$ cat src/rtl/dial_position_tracker_if.sv
// Rotation-in / zero-crossing-out bundle for dial_position_tracker.
// The master modport is the upstream line decoder side; the slave modport is the tracker itself.
interface dial_position_tracker_if #(
  parameter int unsigned CLICK_BITS  = 10,
  parameter int unsigned DIAL_CLICKS = 100
);
  localparam int unsigned PosBits = $clog2(DIAL_CLICKS);

  logic                  click_valid;
  logic                  click_right_left;
  logic [CLICK_BITS-1:0] click_count;
  logic                  click_ready;
  logic                  zero_crossings_valid;
  logic [CLICK_BITS-1:0] zero_crossings_count;
  logic [PosBits-1:0]    dial_position;
  logic                  overflow_error;

  modport master (
    output click_valid, click_right_left, click_count,
    input  click_ready, zero_crossings_valid, zero_crossings_count, dial_position, overflow_error
  );

  modport slave (
    input  click_valid, click_right_left, click_count,
    output click_ready, zero_crossings_valid, zero_crossings_count, dial_position, overflow_error
  );
endinterface

$ cat src/rtl/dial_position_tracker.sv
// Tracks dial position modulo DIAL_CLICKS and counts zero hits per rotation, one full turn per cycle.
// Define DIAL_POSITION_TRACKER_LANDING_ONLY_EN to report only whether the rotation ends on 0.
module dial_position_tracker #(
  parameter int unsigned CLICK_BITS     = 10,
  parameter int unsigned DIAL_CLICKS    = 100,
  parameter int unsigned START_POSITION = 50
) (
  input  logic                   clk,
  input  logic                   rst_n,
  dial_position_tracker_if.slave bus
);
  localparam int unsigned W  = CLICK_BITS + 1;
  localparam int unsigned PW = $clog2(DIAL_CLICKS);
  localparam logic [W-1:0]  Dial     = W'(DIAL_CLICKS);
  localparam logic [PW-1:0] StartPos = PW'(START_POSITION);

  typedef enum logic [1:0] {StIdle, StTurns, StFinal, StDone} state_e;

  state_e                state_q, state_d;
  logic                  dir_q, dir_d;
  logic [W-1:0]          rem_q, rem_d;
  logic [CLICK_BITS-1:0] acc_q, acc_d;
  logic [PW-1:0]         new_pos_q, new_pos_d;
  logic [PW-1:0]         pos_q, pos_d;
  logic [CLICK_BITS-1:0] zc_count_q, zc_count_d;
  logic                  zc_valid_q, zc_valid_d;
  logic                  overflow_q, overflow_d;

  logic [W-1:0]          p_ext, rem_sub, sum, diff, final_pos;
  logic                  hit;
  logic [CLICK_BITS-1:0] result;

  assign p_ext   = W'(pos_q);
  assign rem_sub = rem_q - Dial;
  assign sum     = p_ext + rem_q;
  assign diff    = p_ext - rem_q;

  // Last partial turn; rem_q < DIAL_CLICKS here, so one conditional wrap suffices.
  always_comb begin
    final_pos = '0;
    hit       = 1'b0;
    if (dir_q) begin
      if (sum >= Dial) begin
        final_pos = sum - Dial;
        hit       = 1'b1;
      end else begin
        final_pos = sum;
      end
    end else if (rem_q == '0) begin
      final_pos = p_ext;
    end else if (pos_q == '0) begin
      final_pos = Dial - rem_q;
    end else if (rem_q >= p_ext) begin
      final_pos = (rem_q == p_ext) ? diff : diff + Dial;
      hit       = 1'b1;
    end else begin
      final_pos = diff;
    end
  end

`ifdef DIAL_POSITION_TRACKER_LANDING_ONLY_EN
  assign result = (new_pos_q == '0) ? CLICK_BITS'(1) : '0;
`else
  assign result = acc_q;
`endif

  always_comb begin
    state_d    = state_q;
    dir_d      = dir_q;
    rem_d      = rem_q;
    acc_d      = acc_q;
    new_pos_d  = new_pos_q;
    pos_d      = pos_q;
    zc_count_d = zc_count_q;
    zc_valid_d = 1'b0;
    // A rotation offered while busy is dropped and flagged until reset.
    overflow_d = overflow_q | (bus.click_valid & (state_q != StIdle));
    case (state_q)
      StIdle: begin
        if (bus.click_valid) begin
          dir_d   = bus.click_right_left;
          rem_d   = W'(bus.click_count);
          acc_d   = '0;
          state_d = (W'(bus.click_count) >= Dial) ? StTurns : StFinal;
        end
      end
      StTurns: begin
        rem_d   = rem_sub;
        acc_d   = acc_q + 1'b1;
        state_d = (rem_sub >= Dial) ? StTurns : StFinal;
      end
      StFinal: begin
        new_pos_d = final_pos[PW-1:0];
        if (hit) acc_d = acc_q + 1'b1;
        state_d = StDone;
      end
      StDone: begin
        pos_d      = new_pos_q;
        zc_count_d = result;
        zc_valid_d = 1'b1;
        state_d    = StIdle;
      end
      default: state_d = StIdle;
    endcase
  end

  always_ff @(posedge clk or negedge rst_n) begin
    if (!rst_n) begin
      state_q    <= StIdle;
      dir_q      <= 1'b0;
      rem_q      <= '0;
      acc_q      <= '0;
      new_pos_q  <= StartPos;
      pos_q      <= StartPos;
      zc_count_q <= '0;
      zc_valid_q <= 1'b0;
      overflow_q <= 1'b0;
    end else begin
      state_q    <= state_d;
      dir_q      <= dir_d;
      rem_q      <= rem_d;
      acc_q      <= acc_d;
      new_pos_q  <= new_pos_d;
      pos_q      <= pos_d;
      zc_count_q <= zc_count_d;
      zc_valid_q <= zc_valid_d;
      overflow_q <= overflow_d;
    end
  end

  assign bus.click_ready          = (state_q == StIdle);
  assign bus.zero_crossings_valid = zc_valid_q;
  assign bus.zero_crossings_count = zc_count_q;
  assign bus.dial_position        = pos_q;
  assign bus.overflow_error       = overflow_q;
endmodule
$ cat src/flat_wrapper.sv
// flat-port wrapper written by rule: the top's interface ports become plain ports
module dial_position_tracker_flat 
#(
  parameter int unsigned CLICK_BITS     = 10,
  parameter int unsigned DIAL_CLICKS    = 100,
  parameter int unsigned START_POSITION = 50
)
  (clk, rst_n, bus_click_valid, bus_click_right_left, bus_click_count, bus_click_ready, bus_zero_crossings_valid, bus_zero_crossings_count, bus_dial_position, bus_overflow_error);
  dial_position_tracker_if #(.CLICK_BITS(CLICK_BITS), .DIAL_CLICKS(DIAL_CLICKS)) bus_i ();
  input  logic clk;
  input  logic rst_n;
  input wire logic [$bits(bus_i.click_valid)-1:0] bus_click_valid;
  input wire logic [$bits(bus_i.click_right_left)-1:0] bus_click_right_left;
  input wire logic [$bits(bus_i.click_count)-1:0] bus_click_count;
  output wire logic [$bits(bus_i.click_ready)-1:0] bus_click_ready;
  output wire logic [$bits(bus_i.zero_crossings_valid)-1:0] bus_zero_crossings_valid;
  output wire logic [$bits(bus_i.zero_crossings_count)-1:0] bus_zero_crossings_count;
  output wire logic [$bits(bus_i.dial_position)-1:0] bus_dial_position;
  output wire logic [$bits(bus_i.overflow_error)-1:0] bus_overflow_error;
  assign bus_i.click_valid = bus_click_valid;
  assign bus_i.click_right_left = bus_click_right_left;
  assign bus_i.click_count = bus_click_count;
  assign bus_click_ready = bus_i.click_ready;
  assign bus_zero_crossings_valid = bus_i.zero_crossings_valid;
  assign bus_zero_crossings_count = bus_i.zero_crossings_count;
  assign bus_dial_position = bus_i.dial_position;
  assign bus_overflow_error = bus_i.overflow_error;
  dial_position_tracker #(.CLICK_BITS(CLICK_BITS), .DIAL_CLICKS(DIAL_CLICKS), .START_POSITION(START_POSITION)) u_core (.clk(clk), .rst_n(rst_n), .bus(bus_i));
endmodule
$ cat config.mk
export PLATFORM = ihp-sg13g2
export DESIGN_NAME = dial_position_tracker_flat
export DESIGN_NICKNAME = d
export VERILOG_FILES = /design/src/rtl/dial_position_tracker_if.sv /design/src/rtl/dial_position_tracker.sv /design/src/flat_wrapper.sv
export SDC_FILE = /design/constraint.sdc
export NUM_CORES = 1
export LEC_CHECK = 0
export BUFFER_PORTS_ARGS = -buffer_cell sg13g2_buf_4
export CAP_MARGIN = 20
export CORE_UTILIZATION = 37
export DETAILED_ROUTE_END_ITERATION = 8
export SYNTH_ARGS = -nofsm -noshare
export SYNTH_HDL_FRONTEND = slang
export SYNTH_SLANG_ARGS = --single-unit
$ cat constraint.sdc
create_clock -name clk -period 2 [get_ports clk]
set_clock_uncertainty 0.2 [all_clocks]
set_input_delay 0.4 -clock clk [delete_from_list [all_inputs] [get_ports clk]]
set_output_delay 0.4 -clock clk [all_outputs]
set_load 0.05 [all_outputs]
==> impl_metrics.csv, run 1 <==
group,metric,value,unit
timing,timing.final.crit_share,1.06,
run,timing.max_cap.violations,0,
worst_setup_path,cp-end-kind,"flop",
die,chipWidth,174,um
cts,cts_buffers,9,
timing,fin_crit,2.12,ns
worst_setup_path,r2r_cells,14,
worst_setup_path,required,1.87,ns
placed_design,pre_cts_ws,-0.210,ns
outcome,violations,"setup timing",
die,placementRows,36,
worst_setup_path,r2r_slack,-0.12,ns
timing,rsz0062_at_grt,"true",
route,avgRoutedWirePerCell,24.0,um
worst_hold_path,hp-class,"flop to flop",
die,core-area,18900,um2
final_layout,nets,660,
yosys,synth_cell_type_count,38,
global_routing,grt_pass1_wl,25.0,mm
power_and_ir_drop,ir_drop,0.0158,V
yosys,synth_area_leader_cell,"dfrbpq_1",
timing,relSlewSlack,0.858,
cts,ctsHtreeMaxLevel,3,
cts,clk_latency,0.18,ns
global_routing,grt_overflow,0,
placed_design,place.port_buffers,33,
timing,tightest_slew,0.357,ns
route,drtAntennaViolNets,0,
power_and_ir_drop,powerDensity,853,nW/um2
cts,cts_root_buf,"buf_8",
yosys,yosys_warnings,1,
yosys,synth.area.top_cells,"dfrbpq_1 (34%), o21ai_1 (6.7%), nand2_1 (6.2%)",
cts,cts.reportedPaths.clkPinSlew,0.03,ns
route,metal3WireLength,6.88,mm
route,vias,4096,
worst_setup_path,crit_chain,"a21o_1 > buf_2 > o21ai_1 > a221oi_1 > nor4_2 > buf_2 > mux2_1 > a21oi_2 > o21ai_1 > buf_1 > a21oi_2 > buf_8 > o21ai_1 > a21o_1",
yosys,yosysMostFrequentCell,"nand2_1",
yosys,syn_inst,515,
worst_hold_path,hp-start,"u_core.bus.overflow_error",
placed_design,gp_congestion,0.513,
yosys,yosys.area.top_type_share,0.342,
timing,finalHoldViolations,0,
route,drcViolationCount,0,
worst_setup_path,critPathLaunchType,"flop",
outcome,status,"finished with violations",
timing,setup_viol,15,
final_layout,drive_gt1_frac,0.158,
cts,cts.sinks,50,
final_layout,syn_to_final_growth,19.9,%
die,io_pins,34,
die,die-area,30300,um2
yosys,synthFlopType,"dfrbpq_1",
global_routing,grt_max_degree,9,
route,wirelength,15.6,mm
route,dr.pass1.iters,5,
timing,hold_ws,0.0833,ns
worst_setup_path,critical_path.n_buffers_inverters,4,
final_layout,n_fill_cell,1151,
worst_hold_path,holdPathStages,1,
cts,hold_buffers,0,
global_routing,grt_pass1_vias,4082,
power_and_ir_drop,cellLeakagePower,0.693,uW
yosys,synth_nets,529,
worst_setup_path,r2r-end,"u_core.acc_q[9]",
yosys,ys_ff_latch,50,
cts,tritoncts,"built",
worst_setup_path,arrival,1.99,ns
final_layout,antenna_cells,0,
worst_setup_path,slowest_delay,0.19,ns
worst_setup_path,critPathMaxFanout,4,
die,die_y,174,um
worst_setup_path,critPathTopFamily,"compound AO/OA/AOI/OAI gates",
yosys,ys_seq_area_frac,0.342,
timing,setup_ws,-0.123,ns
route,top_layer_used,"Metal5",
cts,cts_max_path_buffers,2,
worst_setup_path,worst_path_most_repeated_cell,"o21ai_1",
placed_design,dp_hpwl,12.3,mm
yosys,yosys-top-cells-count,"nand2_1 (61), o21ai_1 (53), dfrbpq_1 (50)",
final_layout,fin_area,8580,um2
route,wl_metal2,8.09,mm
global_routing,antenna_found_initial,0,
worst_setup_path,r2r_start,"u_core.bus.dial_position[0]",
timing,max_freq,471,MHz
route,drtIter0Drc,307,
global_routing,track_usage,0.0699,
die,initial_core_util,0.379,
route,wl_metal4,660,um
worst_setup_path,worst_path_max_delay_cell,"dfrbpq_2",
placed_design,placed_area,8010,um2
route,vias_per_cell,6.30,
timing,slew_viol_final,0,
yosys,syn_avg_cell_area,13.9,um2
yosys,syn_area,7160,um2
worst_hold_path,hold_end,"u_core.bus.overflow_error",
worst_setup_path,crit_type,"flop to flop",
timing,drv_fanout,0,
die,tap_cells,0,
[per-layer routing]
| metal | vias up | GRT usage |
|---|---|---|
| Metal5 | - | 0 |
| Metal4 | 2 | 0 |
| Metal3 | 110 | 0.111 |
| Metal2 | 1885 | 0.175 |
| Metal1 | 2099 | - |
[worst reg2reg max path, stage delays in order (launching register included)]
cell and delay [ns]:
dfrbpq_2 0.19, a21o_1 0.13, buf_2 0.08, o21ai_1 0.08
a221oi_1 0.15, nor4_2 0.15, buf_2 0.14, mux2_1 0.18
a21oi_2 0.08, o21ai_1 0.11, buf_1 0.11, a21oi_2 0.13
buf_8 0.12, o21ai_1 0.07, a21o_1 0.11
[power breakdown]
| group | internal [uW] | switching [uW] |
|---|---|---|
| combinational | 2000 | 2540 |
| sequential | 1920 | 259 |
| clock | 340 | 263 |
| total | 4260 | 3060 |
[flip-flops by register name (all words and copies together) (netlist names)]
register and cells:
u_core.bus.zero_crossings_valid 1, u_core.bus.overflow_error 1, u_core.dir_q 1, u_core.state_q 2
u_core.bus.dial_position 7, u_core.new_pos_q 7, u_core.bus.zero_crossings_count 10, u_core.rem_q 11
u_core.acc_q 10
[logic make-up (layout without fill, tap and decap cells)]
logic type / after synthesis / in the layout / share of synthesized area
and+or+nand+nor: 247 / 247 / 0.302
muxes: 25 / 25 / 0.0636
DFF: 50 / 50 / 0.342
AOI/OAI and AO/OA: 119 / 119 / 0.172
buffers and inverters: 59 / 194 / 0.0895
xor gates and xnor gates: 15 / 15 / 0.0304
[metrics by stage]
step                TNS [ns]  total power [uW]  std cells  utilization
finish                 -1.39              7320        650        0.455
global route           -3.13              7850        650        0.455
CTS                    -1.15              7150        645        0.447
detailed placement     -2.55              6360        620        0.424
global placement       -2.35              6290        620        0.424
floorplan              -2.28              5170        515            -
[placed cells by master, fill, tap and decap left out, types with 13 or more instances in the layout]
| cell | netlist | routed |
|---|---|---|
| buf_1 | 22 | 96 |
| a21o_1 | 15 | 15 |
| buf_2 | 0 | 17 |
| and2_1 | 20 | 19 |
| inv_1 | 22 | 27 |
| mux2_1 | 24 | 23 |
| nor2_1 | 47 | 47 |
| nand2_1 | 61 | 60 |
| nand3_1 | 20 | 20 |
| o21ai_1 | 53 | 53 |
| a21oi_1 | 27 | 24 |
| nand2b_1 | 19 | 19 |
| buf_8 | 11 | 14 |
| nor3_1 | 19 | 15 |
| nor2b_1 | 20 | 18 |
| dfrbpq_1 | 50 | 47 |
| buf_4 | 1 | 37 |
| a221oi_1 | 13 | 13 |
[layout make-up]
class                           instances  area [um2]  area share
Timing Repair Buffer                  155        1510       0.175
Clock inverter                          6        32.7     0.00381
Multi-Input combinational cell        406        4210       0.491
Sequential cell                        50        2450       0.286
Inverter                               24         163      0.0190
Clock buffer                            9         212      0.0247
[how the worst max path moves through the flow]
stage,start,depth (start not counted),endpoint,slack [ns]
floorplan,u_core.bus.dial_position[0],12,u_core.acc_q[2],-0.21
global route,u_core.bus.dial_position[0],14,u_core.acc_q[9],-0.24
global placement,u_core.bus.dial_position[0],12,u_core.acc_q[7],-0.20
detailed placement,u_core.bus.dial_position[0],12,u_core.acc_q[5],-0.21
finish,u_core.bus.dial_position[0],14,u_core.acc_q[9],-0.12
CTS,u_core.bus.dial_position[1],13,u_core.acc_q[7],-0.11
[what timing repair did]
| item | 4_1_cts | 5_1_grt |
|---|---|---|
| endpoints found under the setup margin | 15 | 15 |
| setup buffers | 10 | 7 |
| resized for setup | 16 | 15 |
| pin swaps | 11 | 17 |
(Power assumes the default switching activity.)
==> inputs of run 2 (changes only) <==
==> constraint.sdc (replaced) <==
create_clock -name clk -period 2 [get_ports clk]
set_clock_uncertainty 0.2 [all_clocks]
set_input_delay 0 -clock clk [delete_from_list [all_inputs] [get_ports clk]]
set_output_delay 0 -clock clk [all_outputs]
set_load 0.05 [all_outputs]
==> impl_metrics.csv, run 2 (synthesis gave the netlist of run 1 again) <==
group,metric,value,unit
die,placementRows,36,
worst_hold_path,hp-class,"flop to flop",
timing,hold_ws,0.0838,ns
timing,tightest_slew,0.376,ns
timing,max_freq,477,MHz
die,chipWidth,174,um
global_routing,grt_pass1_wl,25.4,mm
final_layout,drive_gt1_frac,0.140,
die,core-area,18900,um2
timing,timing.final.crit_share,1.05,
global_routing,grt_overflow,0,
worst_setup_path,critPathMaxFanout,5,
final_layout,regMostFlops,"u_core.rem_q",
cts,cts.reportedPaths.clkPinSlew,0.03,ns
final_layout,fin_area,8680,um2
route,vias,4116,
worst_setup_path,cp-end-kind,"flop",
final_layout,final_common_cell,"buf_1",
worst_setup_path,critPathTopFamily,"compound AO/OA/AOI/OAI gates",
cts,tritoncts,"built",
worst_setup_path,slowest_delay,0.21,ns
final_layout,nets,672,
placed_design,place.port_buffers,33,
global_routing,track_usage,0.0716,
die,die-area,30300,um2
worst_setup_path,crit_chain,"a21o_1 > a221oi_1 > a221oi_1 > nor4_2 > buf_2 > mux2_2 > a21oi_2 > o21ai_1 > buf_1 > a21oi_2 > buf_2 > o21ai_1 > a21o_1",
worst_setup_path,critPathLaunchType,"flop",
final_layout,final_cell_mix,"buf_1 (99), nand2_1 (61), o21ai_1 (53)",
route,drtIter0Drc,258,
cts,cts_buffers,9,
worst_setup_path,critical_path.n_buffers_inverters,3,
final_layout,largest_reg_flops,11,
die,die_y,174,um
worst_setup_path,worst_path_max_delay_cell,"a221oi_1",
cts,clk_latency,0.18,ns
final_layout,n_fill_cell,1159,
cts,ctsHtreeMaxLevel,3,
placed_design,gp_congestion,0.512,
timing,rsz0062_at_grt,"true",
route,vias_per_cell,6.22,
final_layout,syn_to_final_growth,21.3,%
timing,finalHoldViolations,0,
placed_design,dp_hpwl,12.5,mm
die,io_pins,34,
outcome,violations,"setup timing",
timing,setup_viol,15,
cts,cts.sinks,50,
power_and_ir_drop,ir_drop,0.0389,V
global_routing,antenna_found_initial,0,
die,tap_cells,0,
outcome,status,"finished with violations",
route,drtAntennaViolNets,0,
cts,cts_root_buf,"buf_8",
timing,setup_ws,-0.0971,ns
worst_setup_path,required,1.87,ns
run,timing.max_cap.violations,0,
global_routing,grt_pass1_vias,4077,
timing,slew_viol_final,0,
die,initial_core_util,0.379,
worst_setup_path,crit_type,"flop to flop",
route,drcViolationCount,0,
timing,fin_crit,2.10,ns
power_and_ir_drop,powerDensity,840,nW/um2
timing,setup_tns,-1.00,ns
placed_design,placed_area,8010,um2
route,dr.pass1.iters,4,
timing,drv_fanout,0,
final_layout,antenna_cells,0,
timing,relSlewSlack,0.850,
worst_setup_path,arrival,1.96,ns
power_and_ir_drop,cellLeakagePower,0.685,uW
route,wirelength,15.8,mm
final_layout,fin_util,0.460,
cts,cts_max_path_buffers,2,
route,avgRoutedWirePerCell,23.8,um
global_routing,grt_max_degree,9,
power_and_ir_drop,p_total,7290,uW
==> run 2: layout make-up <==
type | count | area (um2) | share of cell area
multi-input cells | 406 | 4170 | 0.480
repair buffers | 167 | 1650 | 0.191
clock inverters | 6 | 32.7 | 0.00376
inverters | 24 | 161 | 0.0186
clock buffers | 9 | 212 | 0.0245
flip-flops and latches | 50 | 2450 | 0.283
==> run 2: path summary, 6_finish.rpt <==
| check | start | endpoint | slack [ns] | depth (start not counted) |
|---|---|---|---|---|
| min | u_core.new_pos_q[1] | u_core.new_pos_q[1] | 0.08 | 2 |
| max | u_core.bus.dial_position[0] | u_core.acc_q[4] | -0.1 | 13 |
| max in group asynchronous | rst_n | u_core.bus.zero_crossings_count[9] | 0.92 | 4 |
| max reg2reg | u_core.bus.dial_position[0] | u_core.acc_q[4] | -0.1 | 13 |
| min reg2reg | u_core.new_pos_q[1] | u_core.new_pos_q[1] | 0.08 | 2 |
| min in group asynchronous | rst_n | u_core.acc_q[7] | 0.21 | 2 |
==> run 2: power breakdown <==
| group | internal, uW | total, uW | switching [uW] |
|---|---|---|---|
| Sequential | 1920 | 2170 | 255 |
| Clock | 340 | 597 | 257 |
| Combinational | 1980 | 4520 | 2540 |
==> run 2: timing repair <==
item | CTS | global route
hold buffers | 13 | 0
endpoints found under the setup margin | 15 | 15
gates resized for setup | 20 | 3
pin swaps | 19 | 5
setup buffers | 12 | 1
hold endpoints to repair | 18 | 0
==> run 2: metal layers <==
metal / share of wire / GRT usage / vias up / routed length (um)
Metal4: 0.045 / 0.00209 / 0 / 708
Metal1: - / - / 2118 / -
Metal3: 0.43 / 0.109 / 120 / 6800
Metal5: 0 / 0 / - / 0
Metal2: 0.52 / 0.185 / 1878 / 8280
==> run 2: worst min-delay path: stages, from the launching register on <==
cell and delay (ns):
dfrbpq_1 0.18, nand2_1 0.04, o21ai_1 0.04
==> run 2: stage by stage <==
step | std cells | setup WS [ns]
after floorplan | 515 | -0.212
after global placement | 622 | -0.201
after detailed placement | 622 | -0.241
after CTS | 661 | -0.108
after global routing | 662 | -0.241
final | 662 | -0.0971
==> inputs of run 3 (changes only) <==
--- a/config.mk
+++ b/config.mk
@@ -7,6 +7,7 @@
 export LEC_CHECK = 0
 export BUFFER_PORTS_ARGS = -buffer_cell sg13g2_buf_4
 export CAP_MARGIN = 20
+export CORE_ASPECT_RATIO = 0.7
 export CORE_UTILIZATION = 37
 export DETAILED_ROUTE_END_ITERATION = 8
 export SYNTH_ARGS = -nofsm -noshare
==> impl_metrics.csv, run 3 (synthesis gave the netlist of run 1 again) <==
group,metric,value,unit
outcome,status,"finished with violations",
outcome,violations,"setup timing",
placed_design,dp_hpwl,13.3,mm
global_routing,grt_pass1_vias,4225,
die,core-area,18800,um2
route,dr.pass1.iters,5,
run,timing.max_cap.violations,0,
timing,setup_tns,-2.43,ns
cts,ctsHtreeMaxLevel,3,
worst_setup_path,crit_type,"flop to flop",
timing,rsz0062_at_grt,"true",
worst_hold_path,hold_end,"u_core.bus.overflow_error",
final_layout,final_common_cell,"buf_1",
cts,cts_buffers,9,
die,placementRows,30,
placed_design,place.port_buffers,33,
die,die-area,30500,um2
cts,cts.sinks,50,
worst_setup_path,slowest_delay,0.27,ns
worst_hold_path,hp-class,"flop to flop",
final_layout,layout.cells.non_filler,662,
global_routing,grt_overflow,0,
worst_setup_path,critPathLaunchType,"flop",
route,wirelength,16.8,mm
route,drtIter0Drc,271,
die,chipWidth,201,um
worst_setup_path,r2r_slack,-0.19,ns
timing,drv_fanout,0,
final_layout,n_fill_cell,1178,
die,die_y,151,um
worst_setup_path,r2r_cells,14,
timing,fin_crit,2.19,ns
final_layout,antenna_cells,0,
global_routing,antenna_found_initial,0,
power_and_ir_drop,powerDensity,846,nW/um2
timing,slew_viol_final,0,
timing,timing.final.crit_share,1.10,
final_layout,syn_to_final_growth,22.6,%
die,initial_core_util,0.381,
route,avgRoutedWirePerCell,25.4,um
power_and_ir_drop,ir_drop,0.0135,V
final_layout,regMostFlops,"u_core.rem_q",
timing,tightest_slew,0.319,ns
placed_design,dpl.cell_count,620,
worst_setup_path,critPathTopFamily,"simple AND/OR/NAND/NOR gates",
global_routing,grt_pass1_wl,26.6,mm
timing,relSlewSlack,0.873,
cts,cts_root_buf,"buf_8",
cts,cts_max_path_buffers,2,
worst_hold_path,hp-start,"u_core.bus.overflow_error",
worst_hold_path,holdPathStages,1,
worst_setup_path,arrival,2.05,ns
timing,finalHoldViolations,0,
power_and_ir_drop,p_total,7420,uW
power_and_ir_drop,cellLeakagePower,0.668,uW
die,io_pins,34,
timing,setup_viol,15,
final_layout,largest_reg_flops,11,
global_routing,track_usage,0.0740,
cts,tritoncts,"built",
worst_setup_path,critical_path.n_buffers_inverters,4,
worst_setup_path,r2r-end,"u_core.acc_q[3]",
cts,clk_latency,0.18,ns
timing,setup_ws,-0.194,ns
timing,max_freq,456,MHz
final_layout,nets,672,
final_layout,final_cell_mix,"buf_1 (97), nand2_1 (59), o21ai_1 (53)",
final_layout,drive_gt1_frac,0.153,
worst_setup_path,crit_chain,"buf_8 > nor2b_2 > a221oi_1 > buf_2 > nor4_2 > nor4_2 > a21o_1 > and2_2 > nand3_1 > buf_1 > a21oi_2 > buf_8 > o21ai_1 > a21o_1",
die,tap_cells,0,
route,vias,4157,
worst_setup_path,required,1.86,ns
worst_setup_path,cp-end-kind,"flop",
worst_setup_path,worst_path_max_delay_cell,"nor4_2",
worst_setup_path,critPathMaxFanout,7,
route,drcViolationCount,0,
route,vias_per_cell,6.28,
global_routing,grt_max_degree,9,
placed_design,pre_cts_ws,-0.395,ns
cts,cts.reportedPaths.clkPinSlew,0.03,ns
placed_design,gp_congestion,0.533,
route,drtAntennaViolNets,0,
worst_setup_path,r2r_start,"u_core.bus.dial_position[0]",
## run 3: metrics by stage
stage / utilization / hold WS [ns] / cell area (um2)
floorplan: - / -0.104 / 7170
global placement: 0.427 / -0.0214 / 8010
detailed placement: 0.427 / -0.00325 / 8010
CTS: 0.461 / 0.0871 / 8650
global route: 0.467 / 0.103 / 8770
finish: 0.467 / 0.0822 / 8770
## run 3: how the worst max path moves through the flow
stage	startpoint	to	cells past startpoint
CTS	u_core.rem_q[0]	u_core.acc_q[3]	13
detailed placement	u_core.bus.dial_position[0]	u_core.acc_q[3]	12
global placement	u_core.bus.dial_position[0]	u_core.new_pos_q[6]	12
finish	u_core.bus.dial_position[0]	u_core.acc_q[3]	14
floorplan	u_core.bus.dial_position[0]	u_core.acc_q[2]	12
global route	u_core.bus.dial_position[0]	u_core.new_pos_q[5]	14
## run 3: repair_timing
action | in CTS | in global routing
endpoints found under the hold margin | 19 | 0
resized for setup | 25 | 14
endpoints found under the setup margin | 15 | 16
hold buffers | 13 | 0
pin swaps | 21 | 13
setup buffers | 8 | 7
## run 3: final cells by class
type,count,area (um2),share of cell area
repair buffers,167,1730,0.197
clock buffers,9,212,0.0242
inverters,24,163,0.0186
flip-flops and latches,50,2460,0.280
multi-input cells,406,4180,0.476
clock inverters,6,32.7,0.00372
## run 3: worst register-to-register path: stages, from the launching register on
cell      delay, ns
dfrbpq_2       0.20
buf_8          0.08
nor2b_2        0.08
a221oi_1       0.15
buf_2          0.13
nor4_2         0.05
nor4_2         0.27
a21o_1         0.14
and2_2         0.15
nand3_1        0.11
buf_1          0.10
a21oi_2        0.11
buf_8          0.13
o21ai_1        0.06
a21o_1         0.11
## run 3: where the power goes
group | switching, uW | internal (uW)
logic | 2640 | 2000
registers | 262 | 1930
clock network | 256 | 340
## run 3: routing by layer
metal | GRT usage | routed length, um | up-vias
Metal2 | 0.153 | 7510 | 1915
Metal4 | 0.00156 | 665 | 0
Metal1 | - | - | 2109
Metal5 | 0 | 0 | -
Metal3 | 0.142 | 8650 | 133
